$ cat src/rtl/kalman_gain_semipar_pkg.sv
// kalman_gain_semipar_pkg
//   Shared fixed-point defaults and controller state encoding for the Kalman
//   gain block and its sequential divider.
//   FXP_N    : default data word width (signed two's complement)
//   FXP_FRAC : default fractional bits (1.0 = 2**FXP_FRAC)
//   NUM_MUL  : number of shared multiplier lanes
//   kg_state_t : KG_IDLE .. KG_DIV1_WAIT controller states
package kalman_gain_semipar_pkg;

    localparam int FXP_N    = 16;
    localparam int FXP_FRAC = 8;
    localparam int NUM_MUL  = 4;

    // KG_DIV1_GO keeps the encoding complete; the controller folds the second
    // divide launch into the DIV0_WAIT exit so it is never entered.
    typedef enum logic [3:0] {
        KG_IDLE      = 4'd0,
        KG_MUL0      = 4'd1,
        KG_SUM0      = 4'd2,
        KG_MUL1      = 4'd3,
        KG_SUM1      = 4'd4,
        KG_DIV0_GO   = 4'd5,
        KG_DIV0_WAIT = 4'd6,
        KG_DIV1_GO   = 4'd7,
        KG_DIV1_WAIT = 4'd8
    } kg_state_t;

endpackage

$ cat src/rtl/kalman_gain_semipar_fxp_div_seq.sv
// fxp_div_seq
//   Restoring signed sequential divider: q = (num * 2**FRAC) / den, computed
//   on magnitudes, truncated toward zero, sign = sign(num) ^ sign(den).
//   One quotient bit per clock, N+FRAC iterations. start sampled at edge k
//   gives done (one-cycle pulse) together with q/ovf after edge k+N+FRAC.
//   Build option KG_SAT_EN: defined -> out-of-range quotients clamp to the
//   nearest N-bit bound; undefined -> the low N bits are kept (wrap).
//   ovf flags an out-of-range quotient in both builds.
// Ports:
//   clk, rst_n : clock, asynchronous active-low reset
//   start      : load num/den and begin a divide
//   num, den   : signed N-bit operands
//   q          : signed N-bit quotient, ovf : quotient out of range
//   done       : one-cycle pulse when q/ovf are updated
module fxp_div_seq import kalman_gain_semipar_pkg::*; #(
    parameter int N    = FXP_N,
    parameter int FRAC = FXP_FRAC
) (
    input  logic         clk,
    input  logic         rst_n,
    input  logic         start,
    input  logic [N-1:0] num,
    input  logic [N-1:0] den,
    output logic [N-1:0] q,
    output logic         done,
    output logic         ovf
);
    localparam int QW = N + FRAC;
    localparam int CW = $clog2(QW + 1);
    // largest magnitudes representable for a positive / negative result
    localparam logic [QW-1:0] MAG_POS = QW'((64'd1 << (N - 1)) - 64'd1);
    localparam logic [QW-1:0] MAG_NEG = QW'(64'd1 << (N - 1));
`ifdef KG_SAT_EN
    localparam logic [N-1:0] Q_MAX = {1'b0, {(N-1){1'b1}}};
    localparam logic [N-1:0] Q_MIN = {1'b1, {(N-1){1'b0}}};
`endif

    // dvd shifts dividend bits out of the top and quotient bits into the bottom
    logic [QW-1:0] dvd;
    logic [N-1:0]  rem;
    logic [N-1:0]  den_mag;
    logic          neg;
    logic [CW-1:0] cnt;
    logic          run;

    logic [N-1:0]  num_mag_in, den_mag_in;
    logic [N:0]    rem_sh;
    logic          fits;
    logic [N-1:0]  rem_nx;
    logic [QW-1:0] dvd_nx;
    logic          q_ovf;
    logic [N-1:0]  q_low;
    logic [N-1:0]  q_fin;

    // magnitude of -2**(N-1) is 2**(N-1), which still fits N unsigned bits
    assign num_mag_in = num[N-1] ? (~num + 1'b1) : num;
    assign den_mag_in = den[N-1] ? (~den + 1'b1) : den;

    always_comb begin
        rem_sh = {rem, dvd[QW-1]};
        fits   = (rem_sh >= {1'b0, den_mag});
        rem_nx = fits ? N'(rem_sh - {1'b0, den_mag}) : rem_sh[N-1:0];
        dvd_nx = {dvd[QW-2:0], fits};
        // dvd_nx holds the full quotient magnitude on the last iteration
        q_ovf  = neg ? (dvd_nx > MAG_NEG) : (dvd_nx > MAG_POS);
        q_low  = neg ? (~dvd_nx[N-1:0] + 1'b1) : dvd_nx[N-1:0];
`ifdef KG_SAT_EN
        q_fin  = q_ovf ? (neg ? Q_MIN : Q_MAX) : q_low;
`else
        q_fin  = q_low;
`endif
    end

    always_ff @(posedge clk or negedge rst_n) begin
        if (!rst_n) begin
            dvd     <= '0;
            rem     <= '0;
            den_mag <= '0;
            neg     <= 1'b0;
            cnt     <= '0;
            run     <= 1'b0;
            q       <= '0;
            done    <= 1'b0;
            ovf     <= 1'b0;
        end else begin
            done <= 1'b0;
            if (start) begin
                dvd     <= {num_mag_in, {FRAC{1'b0}}};
                rem     <= '0;
                den_mag <= den_mag_in;
                neg     <= num[N-1] ^ den[N-1];
                cnt     <= CW'(QW);
                run     <= 1'b1;
            end else if (run) begin
                rem <= rem_nx;
                dvd <= dvd_nx;
                cnt <= cnt - 1'b1;
                if (cnt == CW'(1)) begin
                    run  <= 1'b0;
                    done <= 1'b1;
                    q    <= q_fin;
                    ovf  <= q_ovf;
                end
            end
        end
    end

endmodule

$ cat src/rtl/kalman_gain_semipar.sv
// kalman_gain_semipar
//   Kalman gain for a 2-state / scalar-measurement filter:
//     u = P_prior * H^T, s = H*u + r, K = u / s   (signed fixed point)
//   Four shared multiplier lanes and one shared sequential divider
//   (fxp_div_seq) sequenced by a start/done controller.
//   Products and sums are kept at 2N bits; N-bit results are bits
//   [FRAC+N-1:FRAC] of the 2N-bit sum (no rounding).
//   Build option KG_SAT_EN selects clamping (defined) or wrapping (undefined)
//   of out-of-range gains; sat reports the overflow either way.
// Ports:
//   clk, rst_n            : clock, asynchronous active-low reset
//   start                 : one-cycle request, ignored while busy
//   P_PRIOR00..P_PRIOR11  : prior covariance (held stable until done)
//   h0, h1, r             : measurement row and noise variance
//   done                  : one-cycle pulse, K0/K1/S_INNOV/div_err/sat valid
//   busy                  : run in progress
//   K0, K1                : gain, S_INNOV : innovation variance s
//   div_err               : s <= 0 on the last run (no divide, K = 0)
//   sat                   : a quotient overflowed on the last run
module kalman_gain_semipar import kalman_gain_semipar_pkg::*; #(
    parameter int N    = FXP_N,
    parameter int FRAC = FXP_FRAC
) (
    input  logic                clk,
    input  logic                rst_n,
    input  logic                start,
    input  logic signed [N-1:0] P_PRIOR00,
    input  logic signed [N-1:0] P_PRIOR01,
    input  logic signed [N-1:0] P_PRIOR10,
    input  logic signed [N-1:0] P_PRIOR11,
    input  logic signed [N-1:0] h0,
    input  logic signed [N-1:0] h1,
    input  logic signed [N-1:0] r,
    output logic                done,
    output logic                busy,
    output logic signed [N-1:0] K0,
    output logic signed [N-1:0] K1,
    output logic signed [N-1:0] S_INNOV,
    output logic                div_err,
    output logic                sat
);

    kg_state_t state;

    logic [NUM_MUL-1:0][N-1:0]   mul_a, mul_b;
    logic [NUM_MUL-1:0][2*N-1:0] mul_p;
    logic [NUM_MUL-1:0][2*N-1:0] m;

    logic [N-1:0]   u0, u1, s_reg, k0_q;
    logic           ovf0;
    logic [2*N-1:0] r_2n;
    logic [2*N-1:0] sum_u0, sum_u1, sum_s;

    logic           s_pos;
    logic           div_start, div_done, div_ovf;
    logic [N-1:0]   div_num, div_q;

    function automatic logic [2*N-1:0] fxp_mul(input logic signed [N-1:0] a,
                                               input logic signed [N-1:0] b);
        logic signed [2*N-1:0] ax, bx;
        ax = a;
        bx = b;
        return ax * bx;
    endfunction

    function automatic logic [2*N-1:0] fxp_add(input logic [2*N-1:0] a,
                                               input logic [2*N-1:0] b);
        return a + b;
    endfunction

    function automatic logic [N-1:0] fxp_trunc(input logic [2*N-1:0] v);
        return v[FRAC+N-1:FRAC];
    endfunction

    // Operand routing for the shared multipliers. Lanes are idle (zero)
    // outside the two multiply phases; lanes 2/3 are unused in MUL1.
    always_comb begin
        mul_a = '0;
        mul_b = '0;
        if (state == KG_MUL0) begin
            mul_a = {h1, h0, h1, h0};
            mul_b = {P_PRIOR11, P_PRIOR10, P_PRIOR01, P_PRIOR00};
        end else if (state == KG_MUL1) begin
            mul_a[0] = h0;
            mul_b[0] = u0;
            mul_a[1] = h1;
            mul_b[1] = u1;
        end
    end

    for (genvar g = 0; g < NUM_MUL; g++) begin : g_mul
        assign mul_p[g] = fxp_mul(mul_a[g], mul_b[g]);
    end

    // r joins the 2N-bit sum already scaled by 2**FRAC
    assign r_2n   = {{N{r[N-1]}}, r} << FRAC;
    assign sum_u0 = fxp_add(m[0], m[1]);
    assign sum_u1 = fxp_add(m[2], m[3]);
    assign sum_s  = fxp_add(sum_u0, r_2n);

    assign s_pos  = ~s_reg[N-1] & (|s_reg);

    // First divide launches from DIV0_GO; the second is launched on the
    // same edge that captures the first quotient, saving a GO cycle.
    assign div_start = ((state == KG_DIV0_GO)   && s_pos) ||
                       ((state == KG_DIV0_WAIT) && div_done);
    assign div_num   = (state == KG_DIV0_GO) ? u0 : u1;

    fxp_div_seq #(.N(N), .FRAC(FRAC)) u_div (
        .clk   (clk),
        .rst_n (rst_n),
        .start (div_start),
        .num   (div_num),
        .den   (s_reg),
        .q     (div_q),
        .done  (div_done),
        .ovf   (div_ovf)
    );

    always_ff @(posedge clk or negedge rst_n) begin
        if (!rst_n) begin
            state   <= KG_IDLE;
            m       <= '0;
            u0      <= '0;
            u1      <= '0;
            s_reg   <= '0;
            k0_q    <= '0;
            ovf0    <= 1'b0;
            done    <= 1'b0;
            busy    <= 1'b0;
            K0      <= '0;
            K1      <= '0;
            S_INNOV <= '0;
            div_err <= 1'b0;
            sat     <= 1'b0;
        end else begin
            done <= 1'b0;
            case (state)
                KG_IDLE: begin
                    if (start) begin
                        busy  <= 1'b1;
                        state <= KG_MUL0;
                    end
                end
                KG_MUL0: begin
                    m     <= mul_p;
                    state <= KG_SUM0;
                end
                KG_SUM0: begin
                    u0    <= fxp_trunc(sum_u0);
                    u1    <= fxp_trunc(sum_u1);
                    state <= KG_MUL1;
                end
                KG_MUL1: begin
                    m     <= mul_p;
                    state <= KG_SUM1;
                end
                KG_SUM1: begin
                    s_reg <= fxp_trunc(sum_s);
                    state <= KG_DIV0_GO;
                end
                KG_DIV0_GO: begin
                    if (!s_pos) begin
                        // non-positive innovation variance: skip both divides
                        K0      <= '0;
                        K1      <= '0;
                        S_INNOV <= s_reg;
                        div_err <= 1'b1;
                        sat     <= 1'b0;
                        done    <= 1'b1;
                        busy    <= 1'b0;
                        state   <= KG_IDLE;
                    end else begin
                        state <= KG_DIV0_WAIT;
                    end
                end
                KG_DIV0_WAIT: begin
                    if (div_done) begin
                        k0_q  <= div_q;
                        ovf0  <= div_ovf;
                        state <= KG_DIV1_WAIT;
                    end
                end
                KG_DIV1_WAIT: begin
                    if (div_done) begin
                        K0      <= k0_q;
                        K1      <= div_q;
                        S_INNOV <= s_reg;
                        div_err <= 1'b0;
                        sat     <= ovf0 | div_ovf;
                        done    <= 1'b1;
                        busy    <= 1'b0;
                        state   <= KG_IDLE;
                    end
                end
                default: state <= KG_IDLE;
            endcase
        end
    end

endmodule

$ cat config.mk
export PLATFORM = ihp-sg13g2
export DESIGN_NAME = kalman_gain_semipar
export DESIGN_NICKNAME = d
export VERILOG_FILES = /design/src/rtl/kalman_gain_semipar_pkg.sv /design/src/rtl/kalman_gain_semipar_fxp_div_seq.sv /design/src/rtl/kalman_gain_semipar.sv
export SDC_FILE = /design/constraint.sdc
export NUM_CORES = 2
export LEC_CHECK = 0
export ABC_AREA = 1
export BUFFER_PORTS_ARGS = -buffer_cell sg13g2_buf_2
export CORE_AREA = 24 24 576 359
export DETAILED_ROUTE_END_ITERATION = 10
export DIE_AREA = 0 0 600 383
export HOLD_SLACK_MARGIN = 0.06
export PLACE_DENSITY = 0.66
export SLEW_MARGIN = 20
export SYNTH_ARGS = -nofsm -noshare
export SYNTH_HDL_FRONTEND = slang
export SYNTH_SLANG_ARGS = --single-unit
$ cat constraint.sdc
create_clock -name clk -period 9.5 [get_ports clk]
set_input_delay 0 -clock clk [delete_from_list [all_inputs] [get_ports clk]]
set_output_delay 0 -clock clk [all_outputs]
set_load 0.1 [all_outputs]
# [Word level (Yosys, flattened, before mapping)]
# Cells that the tools add are included.
[totals] elab_cells=123 reg_bits=298 out_inout_bits=52 in_bits=115
[op_classes] bitwise_logic=8 n_mux=48 add_sub_neg=8 n_mul=4 n_lt_le_gt_ge=3 n_reduce_logical=14 n_eq_ne=12
[op_table] cell="two-way mux 16 bit" count=12
[op_table] cell="two-way mux 32 bit" count=6
[op_table] cell="multiplier 16 x 16 -> 24 bit" count=4
[op_table] cell="one-hot mux 16 bit (2 select lines)" count=3
[op_table] cell="adder 24 bit" count=3
[op_table] cell="adder 16 x 1 -> 16 bit (second input constant)" count=3
[op_table] cell="two-way mux 24 bit" count=2
[op_table] cell="NOT 16 bit" count=3
[op_table] cell="one-hot mux 4 bit (8 select lines)" count=1
[op_table] cell="> comparator 24 x 15 -> 1 bit (second input constant)" count=1
[op_table] cell="> comparator 24 x 16 -> 1 bit (second input constant)" count=1
[op_table] cell="greater-or-equal comparator 17 x 16 -> 1 bit" count=1
[op_table] cell="OR reduction 16 bit" count=1
[op_table] cell="subtractor 16 bit" count=1
[op_table] cell="two-way mux 1 bit" count=14
[op_table] cell="equality test 4 x 3 -> 1 bit (second input constant)" count=3
[op_table] cell="two-way mux 4 bit" count=3
[op_table] cell="two-way mux 5 bit" count=2
[op_table] cell="AND reduction 3 bit" count=3
[op_table] cell="equality test 4 x 2 -> 1 bit (second input constant)" count=2
[op_table] cell="one-hot mux 1 bit (2 select lines)" count=3
[op_table] cell="equality test 5 x 1 -> 1 bit (second input constant)" count=1
[op_table] cell="subtractor 5 x 1 -> 5 bit (second input constant)" count=1
[op_table] cell="equality test 4 x 1 -> 1 bit (second input constant)" count=1
[op_table] cell="17 further kinds" count=22

# [Logic depth before layout (Yosys ltp)]
[logic_depth] word_depth=6 ltp_mapped=54 ltp_nobuf=47

# [Hierarchy]
# A second synthesis with hierarchy kept.
[unflattened] hier_cells=7809 area_unflattened_um2=89230.3
[by_module_without_submodules] mod="kalman_gain_semipar" n_inst=1 area_per_inst_um2=80755.6 cells_per_inst=7219 seq_area_each_um2=10630.6
[by_module_without_submodules] mod="fxp_div_seq" n_inst=1 area_per_inst_um2=8474.6 cells_per_inst=590 seq_area_each_um2=3968.1

# [Worst setup path after synthesis]
# No wires, ideal clock.
[synth_timing] kind="flip-flop to flip-flop" from="reg state[3]" to="reg m[23] (netlist name)" path_buffers=9 synth_period_minus_slack_ns=3.689 t_arrival_ns=3.571 required_time_ns=9.381 setup_time_ns=0.119 path_stages_with_launch=41 path_slack_ns=5.811 cell_sequence="dfrbpq_1 > buf_8 > nor2_2 > buf_8 > nand2_2 > buf_8 > nor2_2 > buf_8 > buf_16 > buf_16 > inv_4 > o21ai_1 > buf_2 > buf_8 > nand2_1 > xor2_1 > xor2_1 > xnor2_1 > [... 5 more ...] > xor2_1 > xor2_1 > xnor2_1 > xnor2_1 > nor2_2 > nand2b_1 > nor2_1 > nand2_2 > nand2_2 > nand2_2 > nand2_2 > nand2_2 > nand2_2 > nand3_1 > buf_2 > nand2_1 > nand2_1 > nand3_1"
[synth_between] elab_chain_cells=4 elab_cells_between_ends=8 cone_classes="mul: 1; eq/ne: 2; mux: 4; reduce/logical: 1"
[synth_lines] item="from (decl)" line_no="kalman_gain_semipar.sv:43" text="kg_state_t state;"
[synth_lines] item="from (signal assigned)" line_no="kalman_gain_semipar.sv:122" text="state <= KG_IDLE;"
[synth_lines] item="from (signal assigned)" line_no="kalman_gain_semipar.sv:142" text="state <= KG_MUL0;"
[synth_lines] item="from (signal assigned)" line_no="kalman_gain_semipar.sv:147" text="state <= KG_SUM0;"
[synth_lines] item="equality test 4 x 2 -> 1 bit" line_no="kalman_gain_semipar.sv:83, kalman_gain_semipar.sv:138"
[synth_lines] item="two-way mux 32 bit" line_no="kalman_gain_semipar.sv:83" text="end else if (state == KG_MUL1) begin"
[synth_lines] item="two-way mux 32 bit" line_no="kalman_gain_semipar.sv:80" text="if (state == KG_MUL0) begin"
[synth_lines] item="multiplier 16 x 16 -> 24 bit" line_no="kalman_gain_semipar.sv:63" text="return ax * bx;"
[synth_lines] item="to (signal assigned)" line_no="kalman_gain_semipar.sv:146" text="m <= mul_p;"
[synth_lines] item="to (signal assigned)" line_no="kalman_gain_semipar.sv:155" text="m <= mul_p;"
[synth_lines] item="to (decl)" line_no="kalman_gain_semipar.sv:47" text="logic [NUM_MUL-1:0][2*N-1:0] m;"
# Parallel ways exist; a longest one is shown, timed or not.
# A chain may end at the register's enable or synchronous reset.

# [Worst setup path in the final report]
[layout_timing] from="reg state[0]" to="reg m[119] (netlist name)"
[layout_between] elab_chain_cells=3 elab_cells_between_ends=6 cone_classes="mul: 1; eq/ne: 2; mux: 2; reduce/logical: 1"
[layout_lines] item="equality test 4 x 1 -> 1 bit" line_no="kalman_gain_semipar.sv:80, kalman_gain_semipar.sv:138"
[layout_lines] item="two-way mux 32 bit" line_no="kalman_gain_semipar.sv:80"
[layout_lines] item="multiplier 16 x 16 -> 24 bit" line_no="kalman_gain_semipar.sv:63"
# Parallel ways exist; a longest one is shown, timed or not.

==> run summary <==
Num ports - 167
P_int - 7.06 mW
Worst EP required - 9650 ps
Initial antenna violation count - 1
Post-Layout Inst Area - 91,700 um^2
Comb pwr share - 0.718
Vias post-DR - 49,300
Top post-synthesis cells by area - dfrbpq_1, xnor2_1, xor2_1, nand2_1, nor2_1
Initial DRC Count - 2,404
Synth-to-Final Area Change - 0.959%
Critical-path maximum fanout - 8
P_sw - 6.79 mW
HP Class - in2reg
Mapped Cells - 8,224
Commonest non-fill, non-tap cell in the layout - nand2_1
Clk root buf - buf_16
Setup Crit Path Kind - reg2reg
Final Cycle Share - 0.557
Max stage delay cell, worst path - buf_1
Congestion Overflow GR - 0
Maximum VDD drop - 8.73 mV
CP Launch Type - register
Number of fill cells - 11,300
Placement Cell Area - 89,200 um^2
Hold slack final - 112 ps
Clk Latency, worst-skew pair - 280 ps
Number of library cell types mapped by synthesis - 37
Crit path time final - 5290 ps
Global-route wire length before repair - 328,000 um
FF-to-FF setup slack - 4210 ps
Final count of pins violating max slew - 0
RSZ-0062 raised after global routing - no
Critical path's top delay family - simple AND/OR/NAND/NOR gates
Initial Util - 0.500
Final hold vios - 0
Total of max-cap violations - 0
TritonRoute pass-1 iters - 5
Sequential fraction of the synthesis area - 0.161
Slew headroom - 0.666
Seq pwr share - 0.200
CTS tree - built
TAP cells - 0
Die X - 600 um
DR vias/cell - 5.94
Clk_skew - 11.5 ps
Vias in the first global route - 50,000
Clk network pwr share - 0.083
Largest Register - m
Nets - 8,407
CTS H-Tree Depth - 3
Outcome - finished with violations
Switching share of power - 0.490
Routed wire length - 217,000 um
Crit path buffers/inverters - 9
Clock-pin slew of the registers on the worst-case setup and hold paths - 30 ps
Max clock buf depth - 3
Seq cells post-synth - 298
Most frequent CP cell - nand2_2
Sinks on Clock Net - 298
Wire length on Metal4 - 6610 um
Syn. warnings - 1
FMAX - 189 MHz
Power consumption - 13.9 mW
Syn Area/Cell - 11.0 um^2
WL Metal3 - 116,000 um
Max Used Layer - Metal5
Most frequent cells in the layout - nand2_1, nor2_1, xnor2_1
Largest regs - m (96), u_div.dvd (24)
Share of post-route cells with drive strength above 1 - 0.0599
GR Util All Layers - 0.118
Final ANT Viol Nets - 0
Crit path arrival time - 5440 ps
CTS Buf Count - 47
Largest stage delay, worst path - 280 ps
# setup viols final - 0
Max-fanout violation count - 2
Largest net degree at the start of global routing - 9
Power per cell area - 151 nW/um^2
Post-DP HPWL - 186,000 um
Row Count - 87
Synth Cell Area - 90,800 um^2
I/O Buffers - 166
Total leakage power - 5940 nW
DIE AREA - 230,000 um^2
Yosys top cell by area - dfrbpq_1
Pin slew with the least headroom to its limit - 838 ps
WL/cell - 26.1 um
DR DRC count - 0
Gp weighted congestion - 0.520
Die height - 383 um
WL Metal2 - 92,800 um
Violated checks - max-fanout violations
Core area - 182,000 um^2
Setup TNS - 0 ps
Max reg flops - 96
Post-synth top area share - 0.161
Syn_nets - 8,339
CP endpoint kind - register
==> synth_stat cells <==
cell      instances
inv_4            12
nand2_2         149
dfrbpq_1        298
nor2b_1         249
nand4_1          14
and3_1            3
buf_16           11
buf_2           104
nor4_1            3
inv_16            1
buf_1           205
a21oi_1         546
or3_1             1
nor2_1         1040
xor2_1          816
inv_1           683
and2_1          176
nand3_1         351
nand3b_1         33
o21ai_1         326
nor3_1           20
a22oi_1          51
nand2_1        1597
nor2_2           46
a21oi_2           9
nand2b_1        266
inv_8             1
xnor2_1         842
inv_2            43
nor2b_2          11
buf_8            56
or2_1            22
nand2b_2          5
a21o_1          163
nor3_2            3
buf_4            61
mux2_1            7
==> through the flow <==
stage               utilization  cells  worst slack, ps
detailed placement        0.491   8227             4290
CTS                       0.505   8294             4250
floorplan                     -   8224             5810
global placement          0.491   8227             4430
finish                    0.505   8296             4210
global route              0.505   8294             3730
==> routing by layer <==
layer   track usage  vias to the layer above
Metal1            -                    25700
Metal2        0.229                    22400
Metal3        0.237                     1107
Metal4      0.00207                       52
Metal5      0.00131                        -
==> path summary, 6_finish.rpt <==
path / startpoint / to / cells after the start
setup / recovery: state[0] / m[119] / 45
min in group asynchronous: rst_n / u_div.dvd[7] / 2
hold / removal: start / state[0] / 5
setup reg to reg: state[0] / m[119] / 45
hold reg to reg: k0_q[5] / k0_q[5] / 2
max in group asynchronous: rst_n / m[68] / 8
==> power by group through the flow <==
stage	Sequential, mW	Clock (mW)	Combinational [mW]
after floorplan	2.85	0	7.89
after global placement	2.77	0	9.56
after detailed placement	2.77	0	9.77
after CTS	2.76	1.14	9.85
after global routing	2.81	1.19	11.0
final	2.77	1.14	9.95
==> what timing repair did <==
item | 4_1_cts | 5_1_grt
setup buffers | 0 | 0
gates resized for setup | 0 | 0
endpoints found under the setup margin | 0 | 0
hold endpoints to repair | 13 | 0
hold buffers | 16 | 0
==> kinds of logic after synthesis <==
kind of cell / after synthesis / share of synthesized area
AND/OR/NAND/NOR: 3989 / 0.352
XOR/XNOR: 1658 / 0.265
buffers and inverters: 1177 / 0.103
AO/OA/AOI/OAI: 1095 / 0.117
flip-flops: 298 / 0.161
multiplexers: 7 / 0.00140
==> layout make-up <==
type                    count  area (um^2)  share of cell area
clock buffers              49         2220              0.0242
inverters                 740         4210              0.0459
flip-flops and latches    298        14600               0.159
repair buffers            456         3760              0.0410
diodes                      2         10.9            0.000119
multi-input cells        6749        66900               0.729
clock inverters             2         18.1            0.000198
==> worst reg2reg max path, delay by kind of cell (launching register included) <==
kind | cells | stage delay (ps)
AND/OR/NAND/NOR | 29 | 2380
buffers and inverters | 9 | 1510
flip-flops | 1 | 270
XOR/XNOR | 7 | 970
No activity file was read; power rests on OpenSTA's default activity.
